**config.mk**
```make
export PLATFORM = asap7
export DESIGN_NAME = dmem_port_arbiter
export DESIGN_NICKNAME = d
export VERILOG_FILES = /design/src/rtl/dmem_port_arbiter.sv
export SDC_FILE = /design/constraint.sdc
export NUM_CORES = 1
export LEC_CHECK = 0
export ABC_AREA = 1
export BUFFER_PORTS_ARGS = -buffer_cell BUFx4_ASAP7_75t_R
export CAP_MARGIN = 0
export CORE_ASPECT_RATIO = 1.5
export CORE_UTILIZATION = 35
export CORNER = BC
export CTS_CLUSTER_DIAMETER = 15
export DETAILED_ROUTE_END_ITERATION = 10
export PLACE_DENSITY = 0.83
export SLEW_MARGIN = 10
export SYNTH_ARGS = -nofsm -noshare
export SYNTH_HDL_FRONTEND = slang
export SYNTH_SLANG_ARGS = --single-unit
```
**constraint.sdc**
```tcl
# times in ps, capacitances in fF
create_clock -name clk_i -period 234 [get_ports clk_i]
set_clock_uncertainty 20 [all_clocks]
set_input_delay 11.7 -clock clk_i [delete_from_list [all_inputs] [get_ports clk_i]]
set_output_delay 11.7 -clock clk_i [all_outputs]
set_load 5 [all_outputs]
```
**src/rtl/dmem_port_arbiter.sv**
```systemverilog
//------------------------------------------------------------------------------
// Module   : dmem_port_arbiter
// Purpose  : Shares one data-memory port between execute loads and committed
//            stores, with store starvation protection and flush-aware load FSM.
// Revision : 1.0
//------------------------------------------------------------------------------
`default_nettype none

package Purple_Jade_pkg;
  localparam int WORD_SIZE = 32;
endpackage

module dmem_port_arbiter
  import Purple_Jade_pkg::*;
#(
  parameter int WORD_SIZE_P  = WORD_SIZE,
  parameter int STARVE_LIMIT = 4
) (
  input  logic                   clk_i,
  input  logic                   reset_i,
  input  logic                   ld_req_v_i,
  input  logic [WORD_SIZE_P-1:0] ld_addr_i,
  output logic                   ld_ready_o,
  output logic                   ld_resp_v_o,
  output logic [WORD_SIZE_P-1:0] ld_resp_data_o,
  input  logic                   sb_mem_v_i,
  input  logic [WORD_SIZE_P-1:0] sb_mem_addr_i,
  input  logic [WORD_SIZE_P-1:0] sb_mem_data_i,
  output logic                   sb_mem_yumi_o,
  input  logic                   rob_mispredict_i,
  output logic                   mem_v_o,
  output logic                   mem_w_o,
  output logic [WORD_SIZE_P-1:0] mem_addr_o,
  output logic [WORD_SIZE_P-1:0] mem_data_o,
  input  logic                   mem_ready_i,
  input  logic                   mem_rdata_v_i,
  input  logic [WORD_SIZE_P-1:0] mem_rdata_i
);

  localparam int CNT_W = $clog2(STARVE_LIMIT + 1);
  localparam logic [CNT_W-1:0] STARVE_MAX = CNT_W'(STARVE_LIMIT);

  localparam logic [1:0] IDLE    = 2'd0;
  localparam logic [1:0] LD_WAIT = 2'd1;
  localparam logic [1:0] SQUASH  = 2'd2;

  logic [1:0]       state_q, state_d;
  logic [CNT_W-1:0] starve_cnt_q, starve_cnt_d;

  logic w_ld_elig;
  logic w_st_elig;
  logic w_st_win;
  logic w_ld_win;

  // Reset gates eligibility so every output is quiet while reset is held.
  assign w_ld_elig = ld_req_v_i & (state_q == IDLE) & ~rob_mispredict_i & ~reset_i;
  assign w_st_elig = sb_mem_v_i & ~reset_i;
  assign w_st_win  = w_st_elig & (~w_ld_elig | (starve_cnt_q == STARVE_MAX));
  assign w_ld_win  = w_ld_elig & ~w_st_win;

  always_ff @(posedge clk_i or posedge reset_i) begin
    if (reset_i) begin
      state_q      <= IDLE;
      starve_cnt_q <= '0;
    end else begin
      state_q      <= state_d;
      starve_cnt_q <= starve_cnt_d;
    end
  end

  always_comb begin
    state_d = state_q;
    case (state_q)
      IDLE: begin
        if (w_ld_win && mem_ready_i) state_d = LD_WAIT;
      end
      LD_WAIT: begin
        if (mem_rdata_v_i)         state_d = IDLE;
        else if (rob_mispredict_i) state_d = SQUASH;
      end
      SQUASH: begin
        if (mem_rdata_v_i) state_d = IDLE;
      end
      default: state_d = IDLE;
    endcase

    // Only cycles where a store actually loses to a load count as starvation;
    // plain memory backpressure leaves the counter untouched.
    starve_cnt_d = starve_cnt_q;
    if (!sb_mem_v_i || (w_st_win && mem_ready_i)) begin
      starve_cnt_d = '0;
    end else if (w_st_elig && w_ld_win && (starve_cnt_q != STARVE_MAX)) begin
      starve_cnt_d = starve_cnt_q + CNT_W'(1);
    end
  end

  always_comb begin
    mem_v_o        = w_ld_elig | w_st_elig;
    mem_w_o        = 1'b0;
    mem_addr_o     = '0;
    mem_data_o     = '0;
    ld_ready_o     = w_ld_win & mem_ready_i;
    sb_mem_yumi_o  = w_st_win & mem_ready_i;
    ld_resp_v_o    = 1'b0;
    ld_resp_data_o = '0;

    if (w_st_win) begin
      mem_w_o    = 1'b1;
      mem_addr_o = sb_mem_addr_i;
      mem_data_o = sb_mem_data_i;
    end else if (w_ld_win) begin
      mem_addr_o = ld_addr_i;
    end

    if ((state_q == LD_WAIT) && mem_rdata_v_i && !rob_mispredict_i && !reset_i) begin
      ld_resp_v_o    = 1'b1;
      ld_resp_data_o = mem_rdata_i;
    end
  end

endmodule

`default_nettype wire

```
### Yosys cells after proc, flatten, opt, wreduce, memory -nomap -nowiden

Index checks and enable logic that the tools add are counted.

* register bits after elaboration: 5
* bits of input ports: 135
* logic and storage cells: 51

* $add $sub $neg: 1
* equal/unequal tests: 7
* multiplexer cells: 13
* bitwise operators: 14
* reductions and logical operators: 14

Operators by type and width (count)
* 2-to-1 mux 32 bit: 4
* bitwise AND 1 bit: 8
* 2-to-1 mux 2 bit: 4
* logical AND 1 bit: 7
* 2-to-1 mux 3 bit: 2
* inequality test 3 bit, second input constant: 2
* one-hot mux 2 bit (3 select lines): 1
* inverter 1 bit: 4
* adder 3 x 1 -> 3 bit, second input constant: 1
* equality test 3 bit, second input constant: 1
* logical NOT 1 bit: 3
* AND reduction 3 bit: 1
* equality test 2 x 1 -> 1 bit, second input constant: 1
* equality test 2 bit, second input constant: 1
* logical NOT 2 bit: 1
* 2-to-1 mux 1 bit: 2
* inequality test 2 x 1 -> 1 bit, second input constant: 1
* inequality test 2 bit, second input constant: 1
* OR 1 bit: 2
* nonzero test 2 bit: 1
* logical OR 1 bit: 1

### Logic depth before layout (Yosys ltp)

Gate-level depths: netlist (run 1).

* depth in word-level cells: 13
* mapped depth: 8
* mapped depth without buffers: 6

### Least setup slack after synthesis (run 1)

No wires, ideal clock.

* kind: register to output
* start point: register state_q[1]
* end point: output port mem_addr_o[10]
* data arrival time: 177.6 ps
* data required time: 202.3 ps
* setup slack: 24.7 ps
* stages on the path, launching flop included: 9
* buffers on the path: 2
* cell sequence: DFFASRHQNx1 NAND2x2 NOR2x2 NAND2x2 AO21x2 BUFx12f BUFx12f NOR2x2 AO21x2

* cells in the longest elaborated chain, start to end: 11

Ends and longest elaborated chain
* from (decl): RTL line 47 `logic [1:0] state_q, state_d;`
* from (signal assigned): RTL line 66 `state_q <= state_d;`
* logical NOT 2 bit *: RTL line 56 `assign w_ld_elig = ld_req_v_i & (state_q == IDLE) & ~rob_mispredict_i & ~reset_i;`
* bitwise AND 1 bit * (3 in series): RTL line 56
* inverter 1 bit: RTL line 58 `assign w_st_win = w_st_elig & (~w_ld_elig | (starve_cnt_q == STARVE_MAX));`
* OR 1 bit: RTL line 58
* bitwise AND 1 bit: RTL line 58
* inverter 1 bit: RTL line 59 `assign w_ld_win = w_ld_elig & ~w_st_win;`
* bitwise AND 1 bit: RTL line 59
* 2-to-1 mux 32 bit: RTL line 111 `end else if (w_ld_win) begin`
* 2-to-1 mux 32 bit *: RTL line 107 `if (w_st_win) begin`
* to (decl): RTL line 33 `output logic [WORD_SIZE_P-1:0] mem_addr_o,`

Every way passes the cells marked *; elsewhere a longest branch is shown, timed or not.

### Worst setup path in the final report (run 1)

* start point: register state_q[1]
* end point: output port mem_addr_o[30]

The elaborated chain is that of the path after synthesis.

==> impl_results.md, run 1 <==
- Status: finished with violations
- Violated checks: setup timing
- Core area: between 60 and 70 um^2
- Gate count after technology mapping: approximately 220
- Power per cell area: about 6100 nW/um^2
- CP max stage cell: DFFASRHQNx1
- Crit-path max cell delay: roughly 48 ps
- Number of nets in the layout: roughly 620
- Max Cap Violations: 0
- Ordered list of cells on the worst path: NAND2x2, NOR2x2, NAND2x2, AO21x2, BUFx6f, NOR2x1, AO21x2, BUFx6f
- Post-synthesis sequential area ratio: 0.07961
- Hold crit path type: primary input to flop
- Place WS: about 11 ps
- Crit path max fanout: 5
- Design Power: between 0.3 and 0.4 mW
- Worst Path Arrival: 203 ps
- Die Y: between 10 and 15 um
- CP endpoint kind: output port
- Design area: 55.51 um^2
- Post-synthesis cell area: 23.81 um^2
- Setup Viol. Count Final: 2
- Final wirelength: 1165 um
- Placed instance area: approximately 49 um^2
- FP Rows: 37
- Antenna Nets Post-Route: 0
- CTS Sinks: 5
- NetSw: roughly 0.13 mW
- Clock buffer count from CTS: 3
- CTS Root Cell: BUFx2
- Tmin final: about 240 ps
- Clock Tree Buf Depth: 2
- RD Place Congestion: between 0.5 and 0.6
- DR WL/cell: around 2.1 um
- CTS tree: done
- HPWL Detailed: 893.4 um
- Share of cells above drive strength 1: 0.8111
- CP Class: flop to output port
- GRT Total Usage: 0.1226
- Chip width: roughly 8.7 um
- Setup TNS Final: -1.817 ps
- Vias: between 3000 and 4000
- Startpoint Class: flop
- DRC viols: 0
- Avg Inst Size Synth: roughly 0.11 um^2
- # IOs: around 240
- Peak supply drop: ~1.4 mV
- H-Tree Depth: 1
- Iteration-0 DRC Markers: 23
- Internal: 0.2126 mW
- Gr ovfl total: 0
- Gate power share: 0.837
- Lkg Pwr: 45.69 nW
- CP delay by family, top: simple AND/OR/NAND/NOR gates
- Die ar.: roughly 110 um^2
- Initial Util: 0.3559
- Worst skew pair latency: ~26 ps
- Max Clk Rate: around 4300 MHz
- Ys Warns: 1
- ANT cells: 0
- Vias in the first global route: between 3000 and 4000
- Netlist cell types: 26
- Setup WS post-layout: -1.120 ps
- Critical path required time: between 200 and 250 ps
- Synth Register Bits: 5
- Sw frac: 0.3747
- Part of the power in registers: 0.057
- Largest net degree at the start of global routing: 34
- Pre-antenna DRT Iters: 3
- First-pass GRT wire length: 1623 um
- Non-filler instance count after layout: about 560
- Rel. slew slack: 0.8317
- Pins Over Slew Limit: 0
- Period Utilization, post-route: 1.005
- Vias per inst: 5.422
- RSZ-0062 raised after global routing: yes
- Final Hold Viols: 0
- WP buf/inv: 2
- CTS clk-pin slew, worst paths: slightly above 9 ps
- Worst Tran Pin Value: approximately 54 ps
- Post-placement cell count: between 500 and 600
- Area growth, synth to finish: 133.1%
- Power share of the clock group: 0.105
- Port Buffer Count: around 240
[stage by stage]
step | util | hold slack, ps
2_1_floorplan | - | -21.29
3_3_place_gp | 0.7302 | 2.299
3_5_place_dp | 0.7302 | 2.914
4_1_cts | 0.7947 | 0.8425
5_1_grt | 0.8298 | 3.646
6_report | 0.8298 | 3.772
[final timing paths]
check	start	endpoint	cells after the start	slack, ps
setup / recovery	state_q[1]	mem_addr_o[30]	8	-1
min in group asynchronous	reset_i	state_q[1]	5	10
max in group asynchronous	reset_i	starve_cnt_q[0]	5	168
setup reg to reg	state_q[0]	starve_cnt_q[1]	8	48
hold / removal	mem_rdata_v_i	state_q[1]	4	4
hold reg to reg	starve_cnt_q[2]	starve_cnt_q[2]	3	33
[registers in the layout, indices dropped and copies added (netlist names)]
| signal | count |
|---|---|
| starve_cnt_q | 3 |
| state_q | 2 |
[tightest hold or removal path, delay by kind of cell]
family,cells,cell delay (ps)
AOI/OAI and AO/OA,1,16
buffers and inverters,3,34
[cell usage after synthesis]
cell type / count / area (um^2)
INVx1: 38 / 1.662
OAI21x1: 3 / 0.3499
NOR2x2: 13 / 1.895
AND3x4: 1 / 0.2041
DFFASRHQNx1: 5 / 1.895
AND4x1: 2 / 0.2041
AOI21x1: 2 / 0.2333
NOR2x1: 28 / 2.449
NAND3x1: 2 / 0.3208
OR2x2: 1 / 0.08748
AO21x1: 7 / 0.6124
NAND2x1: 4 / 0.3499
TIEHIx1: 1 / 0.04374
BUFx4f: 2 / 0.2333
INVx2: 2 / 0.1166
AND2x2: 36 / 3.149
AND2x4: 29 / 4.228
BUFx2: 4 / 0.2916
INVx3: 2 / 0.1458
AND3x1: 1 / 0.08748
BUFx6f: 4 / 0.5832
NOR3x1: 1 / 0.1604
XNOR2x2: 1 / 0.1604
NAND2x2: 3 / 0.4374
AO21x2: 28 / 2.858
BUFx12f: 4 / 1.050
[metal layers]
layer | vias up | wire length [um] | track usage
M1 | 1186 | - | -
M2 | 1421 | 333 | 0.2138
M3 | 315 | 519 | 0.2403
M4 | 120 | 195 | 0.08822
M5 | 0 | 116 | 0.06304
M6 | 0 | 0 | 0
M7 | - | 0 | 0
[cells by family after synthesis]
family | synth area share
and+or+nand+nor | 0.5701
buffers and inverters | 0.1715
AOI/OAI and AO/OA | 0.1702
DFF | 0.07961
xor gates and xnor gates | 0.006736
other | 0.001837
[placed cells by master (no fill, tap or decap), types with 4 or more instances in the layout]
cell,count
BUFx4,171
BUFx6f,72
INVx1,37
AND2x2,35
AND2x4,30
AO21x2,29
NOR2x1,23
NOR2x2,18
BUFx2,12
BUFx3,12
AO21x1,7
DFFASRHQNx1,5
TIEHIx1,5
NAND2x1,4
BUFx12f,4
[power by group through the flow]
stage,combinational (mW),sequential [mW],clock (mW)
3_3_place_gp,0.238,0.0200,0
3_5_place_dp,0.240,0.0200,0
2_1_floorplan,0.118,0.0201,0
5_1_grt,0.292,0.0195,0.0381
4_1_cts,0.265,0.0196,0.0357
6_report,0.285,0.0195,0.0358
[repair_timing]
action,in CTS,in global routing
pin swaps,5,13
resized for setup,97,68
setup endpoints to repair,65,65
hold endpoints to repair,10,1
gates cloned,8,0
setup buffers,8,2
hold buffers,7,1
[final cells by class]
class	count	area, um^2
Clock buffer	4	0.2916
Timing Repair Buffer	268	30.75
Tap cell	74	2.158
Tie cell	5	0.2187
Inverter	42	1.954
Multi-Input combinational cell	163	18.24
Sequential cell	5	1.895
Fill cell	266	11.39
Power figures use the tool's default switching activity.
==> run 2: changes to the inputs <==
--- a/config.mk
+++ b/config.mk
@@ -9,11 +9,11 @@
 export BUFFER_PORTS_ARGS = -buffer_cell BUFx4_ASAP7_75t_R
 export CAP_MARGIN = 0
 export CORE_ASPECT_RATIO = 1.5
-export CORE_UTILIZATION = 35
+export CORE_UTILIZATION = 38
 export CORNER = BC
 export CTS_CLUSTER_DIAMETER = 15
 export DETAILED_ROUTE_END_ITERATION = 10
-export PLACE_DENSITY = 0.83
+export PLACE_DENSITY = 0.89
 export SLEW_MARGIN = 10
 export SYNTH_ARGS = -nofsm -noshare
 export SYNTH_HDL_FRONTEND = slang
==> constraint.sdc (replaced) <==
# times in ps, capacitances in fF
create_clock -name clk_i -period 300 [get_ports clk_i]
set_clock_uncertainty 20 [all_clocks]
set_input_delay 15 -clock clk_i [delete_from_list [all_inputs] [get_ports clk_i]]
set_output_delay 15 -clock clk_i [all_outputs]
set_load 5 [all_outputs]
==> impl_results.md, run 2 (synthesis results as in run 1) <==
- Crit path max fanout: 30 (+25)
- Rel. slew slack: 0.8336 (+0.001962)
- Commonest non-fill, non-tap cells in the layout: BUFx4 (235), INVx1 (38), AND2x2 (36), AND2x4 (29)
- Setup Viol. Count Final: 0 (-2)
- Die ar.: 98.97 um^2 (-6.4%)
- Vias: 2837 (-6.7%)
- Max Clk Rate: 3492 MHz
- Power per cell area: 4689 nW/um^2 (-23%)
- NetSw: 0.08820 mW (-31%)
- CP endpoint kind: output port
- Peak supply drop: 0.8272 mV (-39%)
- RSZ-0062 raised after global routing: no
- Ordered list of cells on the worst path: NAND2x2, NOR2x2, NAND2x2, OAI21x1, INVx2, BUFx6f, AO21x2, BUFx4
- DRT M2 WL: 282 um (-15%)
- M3 WL: 423 um (-18%)
- CP max stage cell: DFFASRHQNx1
- Worst Tran Pin Value: 53.23 ps (-0.6280 ps)
- Die Y: 11.70 um (-3.4%)
- Internal: 0.1424 mW (-33%)
- Biggest regs: starve_cnt_q (3), state_q (2)
- # IOs: 236 (unchanged)
- Worst Path Arrival: 251 ps (+48 ps)
- DRC viols: 0 (unchanged)
- Worst R2R End: state_q[0]
- Clock buffer count from CTS: 3 (unchanged)
- Number of nets in the layout: 599 (-3.9%)
- Max Cap Violations: 0 (unchanged)
- GRT Total Usage: 0.1214 (-0.001241)
- Antenna Nets Post-Route: 0 (unchanged)
- Placed instance area: 48.52 um^2 (-0.66%)
- Critical path required time: 265 ps (+63 ps)
- Tmin final: 286.4 ps
- Hold crit path type: primary input to async pin
- Chip width: 8.463 um (-3.1%)
- CTS Root Cell: BUFx2
- CTS Sinks: 5 (unchanged)
- Initial Util: 0.3921 (+0.03615)
- Most used cell, CP: NAND2x2
- Crit-path max cell delay: 56 ps (+8 ps)
- Setup WS post-layout: 13.60 ps (+14.73 ps)
- Iteration-0 DRC Markers: 53 (+130%)
- Setup TNS Final: 0 ps (+1.817 ps)
- Status: complete, no violations
- Core area: 60.73 um^2 (-9.2%)
- Gr ovfl total: 0 (unchanged)
- ANT cells: 0 (unchanged)
- Share of cells above drive strength 1: 0.7883 (-0.02275)
- Vias per inst: 5.323 (-1.8%)
- Design area: 49.18 um^2 (-11%)
- Worst skew pair latency: 26 ps (about the same)
- Area growth, synth to finish: 106.6%
- Place WS: 43.46 ps (+32.31 ps)
- RD Place Congestion: 0.5777 (+1.9%)
- Final Hold Viols: 0 (unchanged)
- Worst r2r src: state_q[1]
- Sw frac: 0.3825 (+0.007774)
- M4 routed WL: 206 um (+5.6%)
- Gate power share: 0.814 (-0.023)
- Commonest non-fill, non-tap cell in the layout: BUFx4
- # resized after CTS: 0 (-100%)
- Final wirelength: 1020 um (-12%)
- Power share of the clock group: 0.119 (+0.014)
- Largest net degree at the start of global routing: 34 (unchanged)
- CTS clk-pin slew, worst paths: 9 ps (about the same)
- Port Buffer Count: 235 (unchanged)
- Largest reg by FF count: starve_cnt_q
- Post-CTS setup repair buffer count: 0 (-8)
- Max reg flops: 3 (unchanged)
- Worst r2r path cells: 7 (-1)
- Clock Tree Buf Depth: 2 (unchanged)
- DR WL/cell: 1.914 um (-7.8%)
- Reg-to-reg slack, setup: 87 ps (+38 ps)
- Core Util, Final: 0.8098 (-0.01993)
- Pins Over Slew Limit: 0 (unchanged)
- HPWL Detailed: 949 um (+6.2%)
- Period Utilization, post-route: 0.9547
- Pre-antenna DRT Iters: 3 (unchanged)
- Part of the power in registers: 0.067 (+0.010)
- CP Class: flop to output port
- Vias in the first global route: 2773 (-7.9%)
- CTS tree: done
- Startpoint Class: flop
- Lkg Pwr: 36.53 nW (-20%)
- H-Tree Depth: 1 (unchanged)
- FP Rows: 35 (-5.4%)
- First-pass GRT wire length: 1467 um (-9.6%)
-- run 2: stage by stage --
| step | total power [mW] | std cells | hold WS (ps) |
|---|---|---|---|
| finish | 0.2306 | 533 | 1.068 |
| global route | 0.2375 | 533 | 0.7902 |
| CTS | 0.2315 | 533 | 0.4307 |
| detailed placement | 0.2028 | 524 | 6.317 |
| global placement | 0.2013 | 524 | 5.714 |
| floorplan | 0.1079 | 228 | -17.99 |
-- run 2: final cells by class --
cell class | instances | area, um^2
Fill cell | 316 | 11.55
Tap cell | 70 | 2.041
Tie cell | 5 | 0.2187
Inverter | 42 | 1.925
Multi-Input combinational cell | 162 | 17.79
Clock buffer | 4 | 0.2916
Sequential cell | 5 | 1.895
Timing Repair Buffer | 245 | 25.02
-- run 2: how the worst max path moves through the flow --
stage               start             end  cells after the start
2_1_floorplan  state_q[1]  mem_addr_o[10]                      8
3_3_place_gp   state_q[1]  mem_addr_o[27]                      8
3_5_place_dp   state_q[1]  mem_addr_o[27]                      8
4_1_cts        state_q[1]  mem_addr_o[27]                      8
5_1_grt        state_q[1]  mem_addr_o[29]                      8
6_report       state_q[1]  mem_addr_o[29]                      8
-- run 2: metal layers --
layer,track usage,up-vias,part of all wire
M1,-,1136,-
M2,0.2194,1274,0.28
M3,0.2337,303,0.41
M4,0.08571,124,0.20
M5,0.06129,0,0.11
M6,0,0,0
M7,0,-,0
-- run 2: worst max-delay path, delay by kind of cell, from the launching register on --
kind	cells	cell delay (ps)
AND/OR/NAND/NOR	3	45
flip-flops	1	56
buffers and inverters	3	82
AO/OA/AOI/OAI	2	36
-- run 2: power by group through the flow --
| stage | combinational (mW) | clock, mW | sequential, mW |
|---|---|---|---|
| floorplan | 0.0922 | 0 | 0.0157 |
| global placement | 0.186 | 0 | 0.0157 |
| detailed placement | 0.187 | 0 | 0.0157 |
| CTS | 0.189 | 0.0274 | 0.0155 |
| global route | 0.193 | 0.0286 | 0.0155 |
| finish | 0.188 | 0.0274 | 0.0155 |
-- run 2: what timing repair did --
item                                    in CTS  in global routing
endpoints found under the setup margin       0                  0
endpoints found under the hold margin       10                  0
hold buffers                                 5                  0
